<file path="src/rtl/vec_mul_pkg.sv">
// Shared definitions for the vector-multiply sequencer: FSM states and
// default parameter values.
package vec_mul_pkg;
   localparam int ADDRESSSIZE_DEF = 10;
   localparam int CNT_W_DEF       = 8;
   localparam int RESULT_LAT_DEF  = 2;

   typedef enum logic [2:0] {
      IDLE   = 3'd0,
      WPOP   = 3'd1,
      WLOAD  = 3'd2,
      STREAM = 3'd3,
      DRAIN  = 3'd4,
      FIN    = 3'd5
   } state_t;
endpackage

</file>
<file path="src/rtl/valid_delay_line.sv">
// Fixed-depth shift register for valid strobes; any_valid reports whether
// any strobe is still travelling through the line.
module valid_delay_line #(
   parameter int DEPTH = 2,
   parameter int WIDTH = 1
) (
   input  logic             clk,
   input  logic             rstn,
   input  logic [WIDTH-1:0] din,
   output logic [WIDTH-1:0] dout,
   output logic             any_valid
);
   logic [WIDTH-1:0] stage [DEPTH];

   always_ff @(posedge clk) begin
      if (!rstn) begin
         for (int k = 0; k < DEPTH; k++) stage[k] <= '0;
      end else begin
         stage[0] <= din;
         for (int k = 1; k < DEPTH; k++) stage[k] <= stage[k-1];
      end
   end

   assign dout = stage[DEPTH-1];

   always_comb begin
      any_valid = 1'b0;
      for (int k = 0; k < DEPTH; k++) any_valid = any_valid | (|stage[k]);
   end
endmodule

</file>
<file path="src/rtl/vec_mul_sequencer.sv">
// Sequences one matrix-vector job: optional weight-tile reload, streaming of
// UB read addresses, and result-buffer writes after the array latency.
//
// Handshake: start is a single-cycle request taken only while busy=0; there
// is no backpressure, so every issued vector produces exactly one write
// RESULT_LAT cycles after its UB address appears.
module vec_mul_sequencer
   import vec_mul_pkg::*;
#(
   parameter int ADDRESSSIZE = ADDRESSSIZE_DEF,
   parameter int CNT_W       = CNT_W_DEF,
   parameter int RESULT_LAT  = RESULT_LAT_DEF
) (
   input  logic                   clk,
   input  logic                   rstn,
   input  logic                   start,
   input  logic                   reload,
   input  logic [CNT_W-1:0]       num_vecs,
   input  logic [ADDRESSSIZE-1:0] src_base,
   input  logic [ADDRESSSIZE-1:0] dst_base,
   input  logic                   fifo_empty,
   output logic                   fifo_read_enable,
   output logic                   weight_reload,
   output logic [ADDRESSSIZE-1:0] ub_address,
   output logic                   res_write_enable,
   output logic [ADDRESSSIZE-1:0] res_address,
   output logic                   busy,
   output logic                   done,
   output logic                   err,
   output logic [2:0]             state_dbg
);
   state_t                 state, state_next;
   logic [CNT_W-1:0]       n_q, rem, rem_next, job_n;
   logic [ADDRESSSIZE-1:0] src_q, dst_q, wr_cnt, ub_next, job_src;
   logic                   issue, err_next, line_out, line_any;

   assign state_dbg = state;

   always_comb begin
      state_next = state;
      rem_next   = rem;
      ub_next    = ub_address;
      err_next   = 1'b0;
      // In IDLE the job fields are still on the inputs, not yet latched.
      job_n      = (state == IDLE) ? num_vecs : n_q;
      job_src    = (state == IDLE) ? src_base : src_q;
      case (state)
         IDLE: begin
            if (start) begin
               if (reload) begin
                  if (fifo_empty) err_next = 1'b1;
                  else            state_next = WPOP;
               end else if (job_n == '0) begin
                  state_next = FIN;
               end else begin
                  state_next = STREAM;
               end
            end
         end
         WPOP:  state_next = WLOAD;
         WLOAD: state_next = (job_n == '0) ? FIN : STREAM;
         STREAM: begin
            if (rem == '0) begin
               state_next = DRAIN;
            end else begin
               rem_next = rem - CNT_W'(1);
               ub_next  = ub_address + ADDRESSSIZE'(1);
            end
         end
         DRAIN: if (!line_any) state_next = FIN;
         FIN:   state_next = IDLE;
         default: state_next = IDLE;
      endcase
      if (state != STREAM && state_next == STREAM) begin
         rem_next = job_n - CNT_W'(1);
         ub_next  = job_src;
      end
      issue = (state_next == STREAM);
   end

   // The strobe enters the line on the same edge its UB address is registered.
   valid_delay_line #(.DEPTH(RESULT_LAT), .WIDTH(1)) u_vdl (
      .clk       (clk),
      .rstn      (rstn),
      .din       (issue),
      .dout      (line_out),
      .any_valid (line_any)
   );

   always_ff @(posedge clk) begin
      if (!rstn) begin
         state            <= IDLE;
         rem              <= '0;
         n_q              <= '0;
         src_q            <= '0;
         dst_q            <= '0;
         wr_cnt           <= '0;
         ub_address       <= '0;
         res_address      <= '0;
         fifo_read_enable <= 1'b0;
         weight_reload    <= 1'b0;
         res_write_enable <= 1'b0;
         busy             <= 1'b0;
         done             <= 1'b0;
         err              <= 1'b0;
      end else begin
         state            <= state_next;
         rem              <= rem_next;
         ub_address       <= ub_next;
         fifo_read_enable <= (state_next == WPOP);
         weight_reload    <= (state_next == WLOAD);
         busy             <= (state_next != IDLE);
         done             <= (state == FIN);
         err              <= err_next;
         res_write_enable <= line_out;
         if (state == IDLE && start) begin
            n_q    <= num_vecs;
            src_q  <= src_base;
            dst_q  <= dst_base;
            wr_cnt <= '0;
         end
         if (line_out) begin
            res_address <= dst_q + wr_cnt;
            wr_cnt      <= wr_cnt + ADDRESSSIZE'(1);
         end
      end
   end
endmodule

</file>
<file path="config.mk">
export PLATFORM = asap7
export DESIGN_NAME = vec_mul_sequencer
export DESIGN_NICKNAME = d
export VERILOG_FILES = /design/src/rtl/vec_mul_pkg.sv /design/src/rtl/valid_delay_line.sv /design/src/rtl/vec_mul_sequencer.sv
export SDC_FILE = /design/constraint.sdc
export NUM_CORES = 1
export LEC_CHECK = 0
export ABC_CLOCK_PERIOD_IN_PS = 835
export BUFFER_PORTS_ARGS = -buffer_cell BUFx2_ASAP7_75t_R
export CAP_MARGIN = 10
export CORE_MARGIN = 1
export CORE_UTILIZATION = 46
export CORNER = WC
export CTS_CLUSTER_DIAMETER = 25
export DETAILED_ROUTE_END_ITERATION = 10
export PLACE_DENSITY = 0.76
export SLEW_MARGIN = 20
export SYNTH_ARGS = -nofsm -noshare
export SYNTH_HDL_FRONTEND = slang
export SYNTH_SLANG_ARGS = --single-unit
</file>
<file path="constraint.sdc">
# times in ps, capacitances in fF
create_clock -name clk -period 835 [get_ports clk]
set_clock_uncertainty 15 [all_clocks]
set_input_delay 41.75 -clock clk [delete_from_list [all_inputs] [get_ports clk]]
set_output_delay 41.75 -clock clk [all_outputs]
set_load 2 [all_outputs]
</file>
==> results.json, run 1 <==
{
  "critical_path.top_delay_family": "simple AND/OR/NAND/NOR gates",
  "cts_resized": 0,
  "die_w_um": 13.9,
  "crit_path_frequent_cell": "OR3x1",
  "postRouteAntennaNets": 0,
  "netlist_instances": 521,
  "portBuffers": 61,
  "finalCritPeriodShare": 0.828,
  "crit_path_start_kind": "register",
  "design.core.area_um2": 137,
  "grt_max_degree": 55,
  "routed_wl_mm": 1.19,
  "instances_no_fill": 652,
  "numClockSinks": 77,
  "min-delay-start": "dst_base[0]",
  "reg2reg_depth": 8,
  "synth-adder-area-share": 0.0227,
  "grt_pass1_wl_mm": 1.94,
  "fin_nets": 598,
  "cp-startpoint": "state_dbg[1]$_SDFF_PN0_",
  "syn_nets": 558,
  "cp.buffers_inverters": 1,
  "drt-initial-drc-count": 85,
  "required_ps": 909,
  "synth_xor_area_frac": 0.0544,
  "initial_utilization": 0.472,
  "setup_viol": 0,
  "firstDrtPassIters": 3,
  "ys_types": 36,
  "ios": 62,
  "cts-root-buf": "BUFx4",
  "gr-usage-all-layers": 0.0771,
  "netlist_area_um2": 64.8,
  "cp.depth": 8,
  "yosys_most_used_dff": "DFFHQNx1",
  "tns_ps": 0,
  "async_reset_ff_frac": 0,
  "cts_buffers": 9,
  "crit_chain": "NAND3x2, BUFx2, NAND2x1, OA21x2, OR3x1, AO222x2, OR3x1, AO32x1",
  "holdPathEnd": "dst_q[0]$_SDFFE_PN0P_",
  "post_route_cells_drive_above_1_share": 0.436,
  "die_y_um": 13.9,
  "clock_tree.buffer_depth": 2,
  "synth_comb_area_leader": "compound AO/OA/AOI/OAI gates",
  "final_max_slew_viol_count": 0,
  "power_density_nw_per_um2": 6590,
  "n_antenna_cell": 0,
  "timing.rr.end": "rem[6]$_SDFFE_PN0P_",
  "clk_latency_ps": 93,
  "vias": 4519,
  "hold_violations": 0,
  "cpPeakStageDelay_ps": 139,
  "power.leakage_nw": 861,
  "placedCellCount": 599,
  "seq_area_frac_synth": 0.346,
  "critical_path_class": "reg -> reg",
  "r2r_setup_slack_ps": 144,
  "cts_tree": "built",
  "yosys.area_share.simple": 0.224,
  "maxCapViolations": 0,
  "vias_per_cell": 6.93,
  "cpMaxStageDelayCell": "DFFHQNx1",
  "hp-class": "in -> reg",
  "rsz0062_at_grt": "false",
  "outcome": "finished clean",
  "place_congestion": 0.538,
  "syn2layout_area_growth_pct": 10.4,
  "worstPathArrival_ps": 765,
  "synth_compound_area_frac": 0.225,
  "htreeDepth": 3,
  "yosysWarnings": 1,
  "max_freq_ghz": 1.45,
  "wl_per_cell_um": 1.83,
  "cp_max_fo": 20,
  "die_area_um2": 192,
  "hpwl_um": 842,
  "relSlewSlack": 0.362,
  "rows": 43,
  "first_global_vias": 4250,
  "peakVddDrop_mv": 2.62,
  "layout_min_cycle_time_ps": 691,
  "final_util": 0.521,
  "drc": 0,
  "tightest_slew_ps": 204,
  "ys_seq_elements": 77,
  "hold_depth": 3,
  "critPathCaptureType": "register",
  "clk_pin_slew_worst_paths_ps": 37,
  "syn_area_per_cell_um2": 0.124,
  "grt-ovfl-total": 0,
  "r2r-start": "state_dbg[1]$_SDFF_PN0_"
}
[flip-flops by register name, summed over array words and instances (netlist names)]
register,count
dst_q,10
res_address,10
src_q,10
ub_address,10
wr_cnt,10
n_q,8
rem,8
state_dbg,3
u_vdl.stage,2
busy,1
done,1
err,1
fifo_read_enable,1
res_write_enable,1
weight_reload,1
[placed cells by master (no fill, tap or decap), types with 2 or more instances in the layout]
master and count:
OR3x1 22, MAJx2 5, AO32x1 2, OAI21x1 6
OR5x1 4, OA21x2 17, BUFx24 2, FAx1 4
AND4x1 6, AND5x1 4, BUFx4 9, NOR3x1 2
OR4x1 4, AO221x1 3, OA31x2 4, AND3x1 12
XOR2x2 4, AND2x2 16, AOI21x1 10, BUFx10 3
DFFHQNx1 77, OA211x2 52, XNOR2x2 18, OR2x2 7
INVx3 2, AO21x1 30, NOR2x1 17, BUFx2 104
AO22x1 2, NAND2x1 61, INVx1 51
[stage by stage]
step	area (um2)	setup WS, ps	power (W)	hold slack, ps
after floorplan	64.8	210	0.000389	37.8
after global placement	66.3	173	0.000392	67.0
after detailed placement	66.3	154	0.000395	66.7
after CTS	71.2	151	0.000472	2.46
after global routing	71.6	120	0.000490	0.493
final	71.6	144	0.000472	6.43
[Yosys cell counts, drive strengths merged, types with 2 or more instances]
master | count | area share
FA | 4 | 0.013
MAJ | 5 | 0.010
AO32 | 2 | 0.0036
DFFHQN | 77 | 0.35
INV | 51 | 0.034
AO21 | 30 | 0.040
AOI21 | 10 | 0.018
NAND3 | 2 | 0.0070
OA21 | 17 | 0.027
OA31 | 4 | 0.013
BUF | 76 | 0.093
OR3 | 22 | 0.030
NAND2 | 61 | 0.082
OR4 | 4 | 0.0063
NOR2 | 17 | 0.023
AND2 | 16 | 0.022
XNOR2 | 18 | 0.045
XOR2 | 4 | 0.0099
AO22 | 2 | 0.0040
NOR3 | 2 | 0.0049
AND4 | 6 | 0.0094
AND5 | 4 | 0.0072
OAI21 | 6 | 0.011
AO221 | 3 | 0.0067
OR2 | 7 | 0.0094
OR5 | 4 | 0.0072
OA211 | 52 | 0.094
AND3 | 12 | 0.016
[kinds of logic after synthesis]
logic type | count (synthesis)
AND/OR/NAND/NOR | 157
AO/OA/AOI/OAI | 129
buffers and inverters | 127
flip-flops | 77
XOR/XNOR | 22
adder cells (fa/ha/maj) | 9
[final cells by class]
type,count,area (um2)
Fill cell,700,65.7
Multi-Input combinational cell,317,34.1
Sequential cell,77,22.5
Timing Repair Buffer,105,7.70
Tap cell,86,2.51
Clock buffer,14,2.41
Inverter,51,2.23
Clock inverter,2,0.146
[metal layers]
metal	up-vias	wire [um]	global-route usage
M7	-	0	0
M6	0	0	0
M5	0	47	0.0315
M4	47	106	0.0224
M3	230	564	0.148
M2	2443	476	0.176
M1	1799	-	-
[worst max-delay path by stage]
stage,endpoint,slack [ps]
2_1_floorplan,res_address[9]$_SDFFE_PN0P_,210
3_3_place_gp,rem[5]$_SDFFE_PN0P_,173
3_5_place_dp,rem[6]$_SDFFE_PN0P_,154
4_1_cts,rem[6]$_SDFFE_PN0P_,151
5_1_grt,rem[6]$_SDFFE_PN0P_,120
6_report,rem[6]$_SDFFE_PN0P_,144
[report_power, final]
part	switching [W]	total (W)	internal [W]
sequential	0.0000245	0.000156	0.000131
clock	0.0000308	0.0000773	0.0000464
combinational	0.000118	0.000238	0.000120
total	0.000173	0.000472	0.000298
[repair_timing]
item,CTS,global route
hold buffers,32,5
hold endpoints to repair,30,5
setup buffers,0,0
[worst min-delay path, cell delays in order]
cell	delay (ps)
BUFx2	23
BUFx2	26
OA211x2	46
No activity file was read; power rests on OpenSTA's default activity.
==> run 2: changes to the inputs <==
ABC_CLOCK_PERIOD_IN_PS = 580   (was 835)
PLACE_DENSITY = 0.79   (was 0.76)
clock period = 580 ps   (was 835 ps; I/O delays follow)
==> results.json, run 2 (synthesized netlist as in run 1, its figures left out) <==
{
  "drt-initial-drc-count": 88,
  "fin_nets": 643,
  "max_freq_ghz": 1.77,
  "hp-class": "in -> reg",
  "required_ps": 656,
  "post_route_cells_drive_above_1_share": 0.484,
  "outcome": "finished clean",
  "critical_path_class": "reg -> reg",
  "postRouteAntennaNets": 0,
  "worstPathArrival_ps": 641,
  "final_common_cell": "BUFx2",
  "cts-root-buf": "BUFx4",
  "top_layer_used": "M5",
  "cts_buffers": 9,
  "critPathCaptureType": "register",
  "power.leakage_nw": 909,
  "instances_no_fill": 697,
  "gr-usage-all-layers": 0.0770,
  "vias_per_cell": 6.76,
  "routed_wl_mm": 1.20,
  "die_w_um": 13.9,
  "die_y_um": 13.9,
  "dpl-instance-area_um2": 67.6,
  "final_max_slew_viol_count": 0,
  "cp.buffers_inverters": 1,
  "clock_tree.buffer_depth": 2,
  "relSlewSlack": 0.375,
  "cp_max_fo": 2,
  "grt-ovfl-total": 0,
  "initial_utilization": 0.472,
  "setup_viol": 0,
  "clk_pin_slew_worst_paths_ps": 40,
  "crit_path_frequent_cell": "MAJx2",
  "numClockSinks": 77,
  "cpPeakStageDelay_ps": 99,
  "crit_path_start_kind": "register",
  "first_global_vias": 4384,
  "wl_m2_um": 479,
  "rows": 43,
  "finish.instance_area_um2": 74.6,
  "n_antenna_cell": 0,
  "power_density_nw_per_um2": 9030,
  "hold_violations": 0,
  "ios": 62,
  "wl_m3_um": 572,
  "firstDrtPassIters": 4,
  "route.m4.wl_um": 106,
  "crit_chain": "NOR2x2, FAx1, MAJx2, AO221x1, AO22x2, INVx2, FAx1, MAJx2, MAJx2, XNOR2x2, OA211x2",
  "design.core.area_um2": 137,
  "syn2layout_area_growth_pct": 15.1,
  "vias": 4712,
  "maxCapViolations": 0,
  "clk_latency_ps": 95,
  "place_congestion": 0.542,
  "placedCellCount": 614,
  "critical_path.top_delay_family": "adder cells",
  "hpwl_um": 837,
  "wl_per_cell_um": 1.72,
  "drc": 0,
  "die_area_um2": 192,
  "layout_min_cycle_time_ps": 564,
  "cts_tree": "built",
  "final_cell_mix": "146 x BUFx2, 77 x DFFHQNx1, 61 x NAND2x1",
  "cpMaxStageDelayCell": "DFFHQNx1",
  "peakVddDrop_mv": 3.81,
  "grt_max_degree": 40,
  "htreeDepth": 3,
  "tightest_slew_ps": 200,
  "portBuffers": 61,
  "finalCritPeriodShare": 0.973,
  "grt_pass1_wl_mm": 1.96
}
## run 2: path summary, 6_finish.rpt
check	from	endpoint	slack, ps	depth (start not counted)
hold / removal	src_base[2]	ub_address[2]$_SDFFE_PN0P_	12	5
setup reg to reg	wr_cnt[0]$_SDFFE_PN0P_	res_address[9]$_SDFFE_PN0P_	16	11
hold reg to reg	u_vdl.stage[0][0]$_SDFF_PN0_	u_vdl.stage[0][1]$_SDFF_PN0_	64	1
setup / recovery	wr_cnt[0]$_SDFFE_PN0P_	res_address[9]$_SDFFE_PN0P_	16	11
## run 2: per-layer routing
metal,global-route usage,vias to the layer above
M7,0,-
M3,0.149,239
M6,0,0
M5,0.0274,0
M1,-,1889
M2,0.173,2542
M4,0.0279,42
## run 2: where the power goes
group	switching (W)	internal, W	total, W
sequential	0.0000307	0.000189	0.000220
combinational	0.000177	0.000180	0.000358
clock	0.0000450	0.0000511	0.0000961
total	0.000253	0.000420	0.000674
## run 2: through the flow
| step | utilization | hold WS, ps | setup TNS (ps) | total power [W] | setup WS [ps] |
|---|---|---|---|---|---|
| after floorplan | - | 25.1 | -28.5 | 0.000560 | -28.5 |
| final | 0.544 | 12.4 | 0 | 0.000674 | 15.7 |
| after detailed placement | 0.492 | 59.6 | 0 | 0.000575 | 2.04 |
| after CTS | 0.542 | 9.41 | 0 | 0.000674 | 9.63 |
| after global placement | 0.492 | 58.8 | 0 | 0.000571 | 7.43 |
| after global routing | 0.544 | 5.87 | -2.02 | 0.000698 | -2.02 |
## run 2: final cells by class
type                            count  area [um2]
Clock inverter                      3       0.248
Clock buffer                       13        1.88
Sequential cell                    77        22.5
Timing Repair Buffer              150        11.1
Fill cell                         662        62.7
Inverter                           51        2.26
Tap cell                           86        2.51
Multi-Input combinational cell    317        34.2
## run 2: worst register-to-register path, stage delays in order (launching register included)
cell	delay [ps]
DFFHQNx1	99
NOR2x2	25
FAx1	42
MAJx2	49
AO221x1	38
AO22x2	39
INVx2	15
FAx1	47
MAJx2	56
MAJx2	36
XNOR2x2	52
OA211x2	48
## run 2: repair_timing
item	CTS	global route
hold buffers	62	0
resized for setup	0	1
cloned	0	0
endpoints found under the hold margin	35	0
pin swaps	1	6
setup buffers	2	3
endpoints found under the setup margin	2	2
==> run 3: changes to the inputs <==
BUFFER_PORTS_ARGS = -buffer_cell BUFx4_ASAP7_75t_R   (was -buffer_cell BUFx2_ASAP7_75t_R)
CTS_BUF_LIST = BUFx8_ASAP7_75t_R   (was unset)
==> results.json, run 3 (synthesized netlist as in run 1, its figures left out) <==
{
  "outcome": "finished clean",
  "ios": 62,
  "syn2layout_area_growth_pct": 14.8,
  "grt_pass1_wl_mm": 1.93,
  "p_sw_w": 0.000251,
  "vias_per_cell": 6.86,
  "power_density_nw_per_um2": 9340,
  "postRouteAntennaNets": 0,
  "hp-class": "in -> reg",
  "grt_max_degree": 41,
  "crit_path_start_kind": "register",
  "htreeDepth": 3,
  "clk_latency_ps": 77,
  "cts_tree": "built",
  "power.leakage_nw": 952,
  "intPower_w": 0.000443,
  "first_global_vias": 4384,
  "wl_per_cell_um": 1.77,
  "numClockSinks": 77,
  "gr-usage-all-layers": 0.0752,
  "required_ps": 634,
  "die_y_um": 13.9,
  "routed_wl_mm": 1.17,
  "portBuffers": 61,
  "cp.buffers_inverters": 1,
  "worstPathArrival_ps": 631,
  "cts_setup_buffers": 0,
  "rows": 43,
  "post_route_cells_drive_above_1_share": 0.455,
  "setup_viol": 0,
  "layout_min_cycle_time_ps": 577,
  "hold_violations": 0,
  "cts-root-buf": "BUFx8",
  "tightest_slew_ps": 198,
  "peakVddDrop_mv": 3.52,
  "drt-initial-drc-count": 123,
  "critical_path.top_delay_family": "adder cells",
  "total_power_w": 0.000695,
  "crit_path_frequent_cell": "MAJx2",
  "maxCapViolations": 0,
  "design.core.area_um2": 137,
  "dpl-instance-area_um2": 69.9,
  "grt-ovfl-total": 0,
  "final_common_cell": "DFFHQNx1",
  "n_antenna_cell": 0,
  "critPathCaptureType": "register",
  "place_congestion": 0.540,
  "finalCritPeriodShare": 0.994,
  "p_sw_frac": 0.362,
  "relSlewSlack": 0.380,
  "finish.instance_area_um2": 74.4,
  "drc": 0,
  "crit_chain": "NOR2x2, FAx1, MAJx2, AO221x1, AO22x2, INVx2, FAx1, MAJx2, MAJx2, XNOR2x2, OA211x2",
  "clk_pin_slew_worst_paths_ps": 24,
  "nFillCells": 697,
  "vias": 4557,
  "combPwrFrac": 0.534,
  "cpPeakStageDelay_ps": 93,
  "fin_nets": 610,
  "max_freq_ghz": 1.73,
  "die_area_um2": 192,
  "cts_buffers": 9,
  "cpMaxStageDelayCell": "DFFHQNx1",
  "critical_path_class": "reg -> reg",
  "final_max_slew_viol_count": 0,
  "clock_tree.buffer_depth": 2,
  "rsz0062_at_grt": "true",
  "firstDrtPassIters": 4,
  "final_cell_mix": "77 x DFFHQNx1, 61 x NAND2x1, 61 x BUFx4",
  "cp_max_fo": 2,
  "p_clk_frac": 0.151,
  "hpwl_um": 847,
  "power_frac_seq": 0.315,
  "die_w_um": 13.9,
  "initial_utilization": 0.472
}
-- run 3: worst reg2reg max path, stage delays in order (launching register included) --
cell and delay (ps):
DFFHQNx1 93, NOR2x2 29, FAx1 57, MAJx2 56
AO221x1 37, AO22x2 40, INVx2 15, FAx1 42
MAJx2 49, MAJx2 36, XNOR2x2 53, OA211x2 48
-- run 3: worst paths after layout --
path	startpoint	end	slack, ps	cells after the start
worst max-delay path	wr_cnt[0]$_SDFFE_PN0P_	res_address[9]$_SDFFE_PN0P_	3	11
worst min-delay path	num_vecs[2]	n_q[2]$_SDFFE_PN0P_	2	2
worst max register to register	wr_cnt[0]$_SDFFE_PN0P_	res_address[9]$_SDFFE_PN0P_	3	11
worst min register to register	u_vdl.stage[0][0]$_SDFF_PN0_	u_vdl.stage[0][1]$_SDFF_PN0_	64	1
-- run 3: metal layers --
layer,wire length [um],vias up,global-route usage
M7,0,-,0
M6,0,0,0
M5,35,0,0.0274
M4,105,36,0.0238
M3,558,248,0.147
M2,473,2449,0.170
M1,-,1824,-
-- run 3: stage by stage --
| step | hold slack [ps] | TNS (ps) | util | std cells | worst slack, ps |
|---|---|---|---|---|---|
| after floorplan | 25.1 | -28.5 | - | 521 | -28.5 |
| after global placement | 64.1 | 0 | 0.509 | 621 | 7.52 |
| after detailed placement | 63.4 | 0 | 0.509 | 621 | 3.14 |
| after CTS | 0.0270 | 0 | 0.537 | 656 | 1.96 |
| after global routing | 0.141 | -7.81 | 0.542 | 664 | -7.81 |
| final | 2.03 | 0 | 0.542 | 664 | 3.38 |
-- run 3: final cells by class --
cell class | instances | area [um2] | area share
inverter | 51 | 2.26 | 0.0304
timing repair buffer | 117 | 10.5 | 0.141
clock inverter | 3 | 0.204 | 0.00274
sequential | 77 | 22.5 | 0.302
multi-input combinational | 317 | 34.2 | 0.460
tap | 86 | 2.51 | 0.0337
clock buffer | 13 | 2.27 | 0.0306
-- run 3: power groups by stage --
stage               Sequential [W]  Clock (W)  Combinational (W)
finish                    0.000219   0.000105           0.000371
floorplan                 0.000221          0           0.000340
global route              0.000222   0.000109           0.000390
CTS                       0.000219   0.000105           0.000371
detailed placement        0.000223          0           0.000367
global placement          0.000223          0           0.000363
-- run 3: what timing repair did --
| item | in CTS | in global routing |
|---|---|---|
| setup endpoints to repair | 0 | 3 |
| hold buffers | 19 | 8 |
| endpoints found under the hold margin | 18 | 8 |
| gates resized for setup | 0 | 3 |
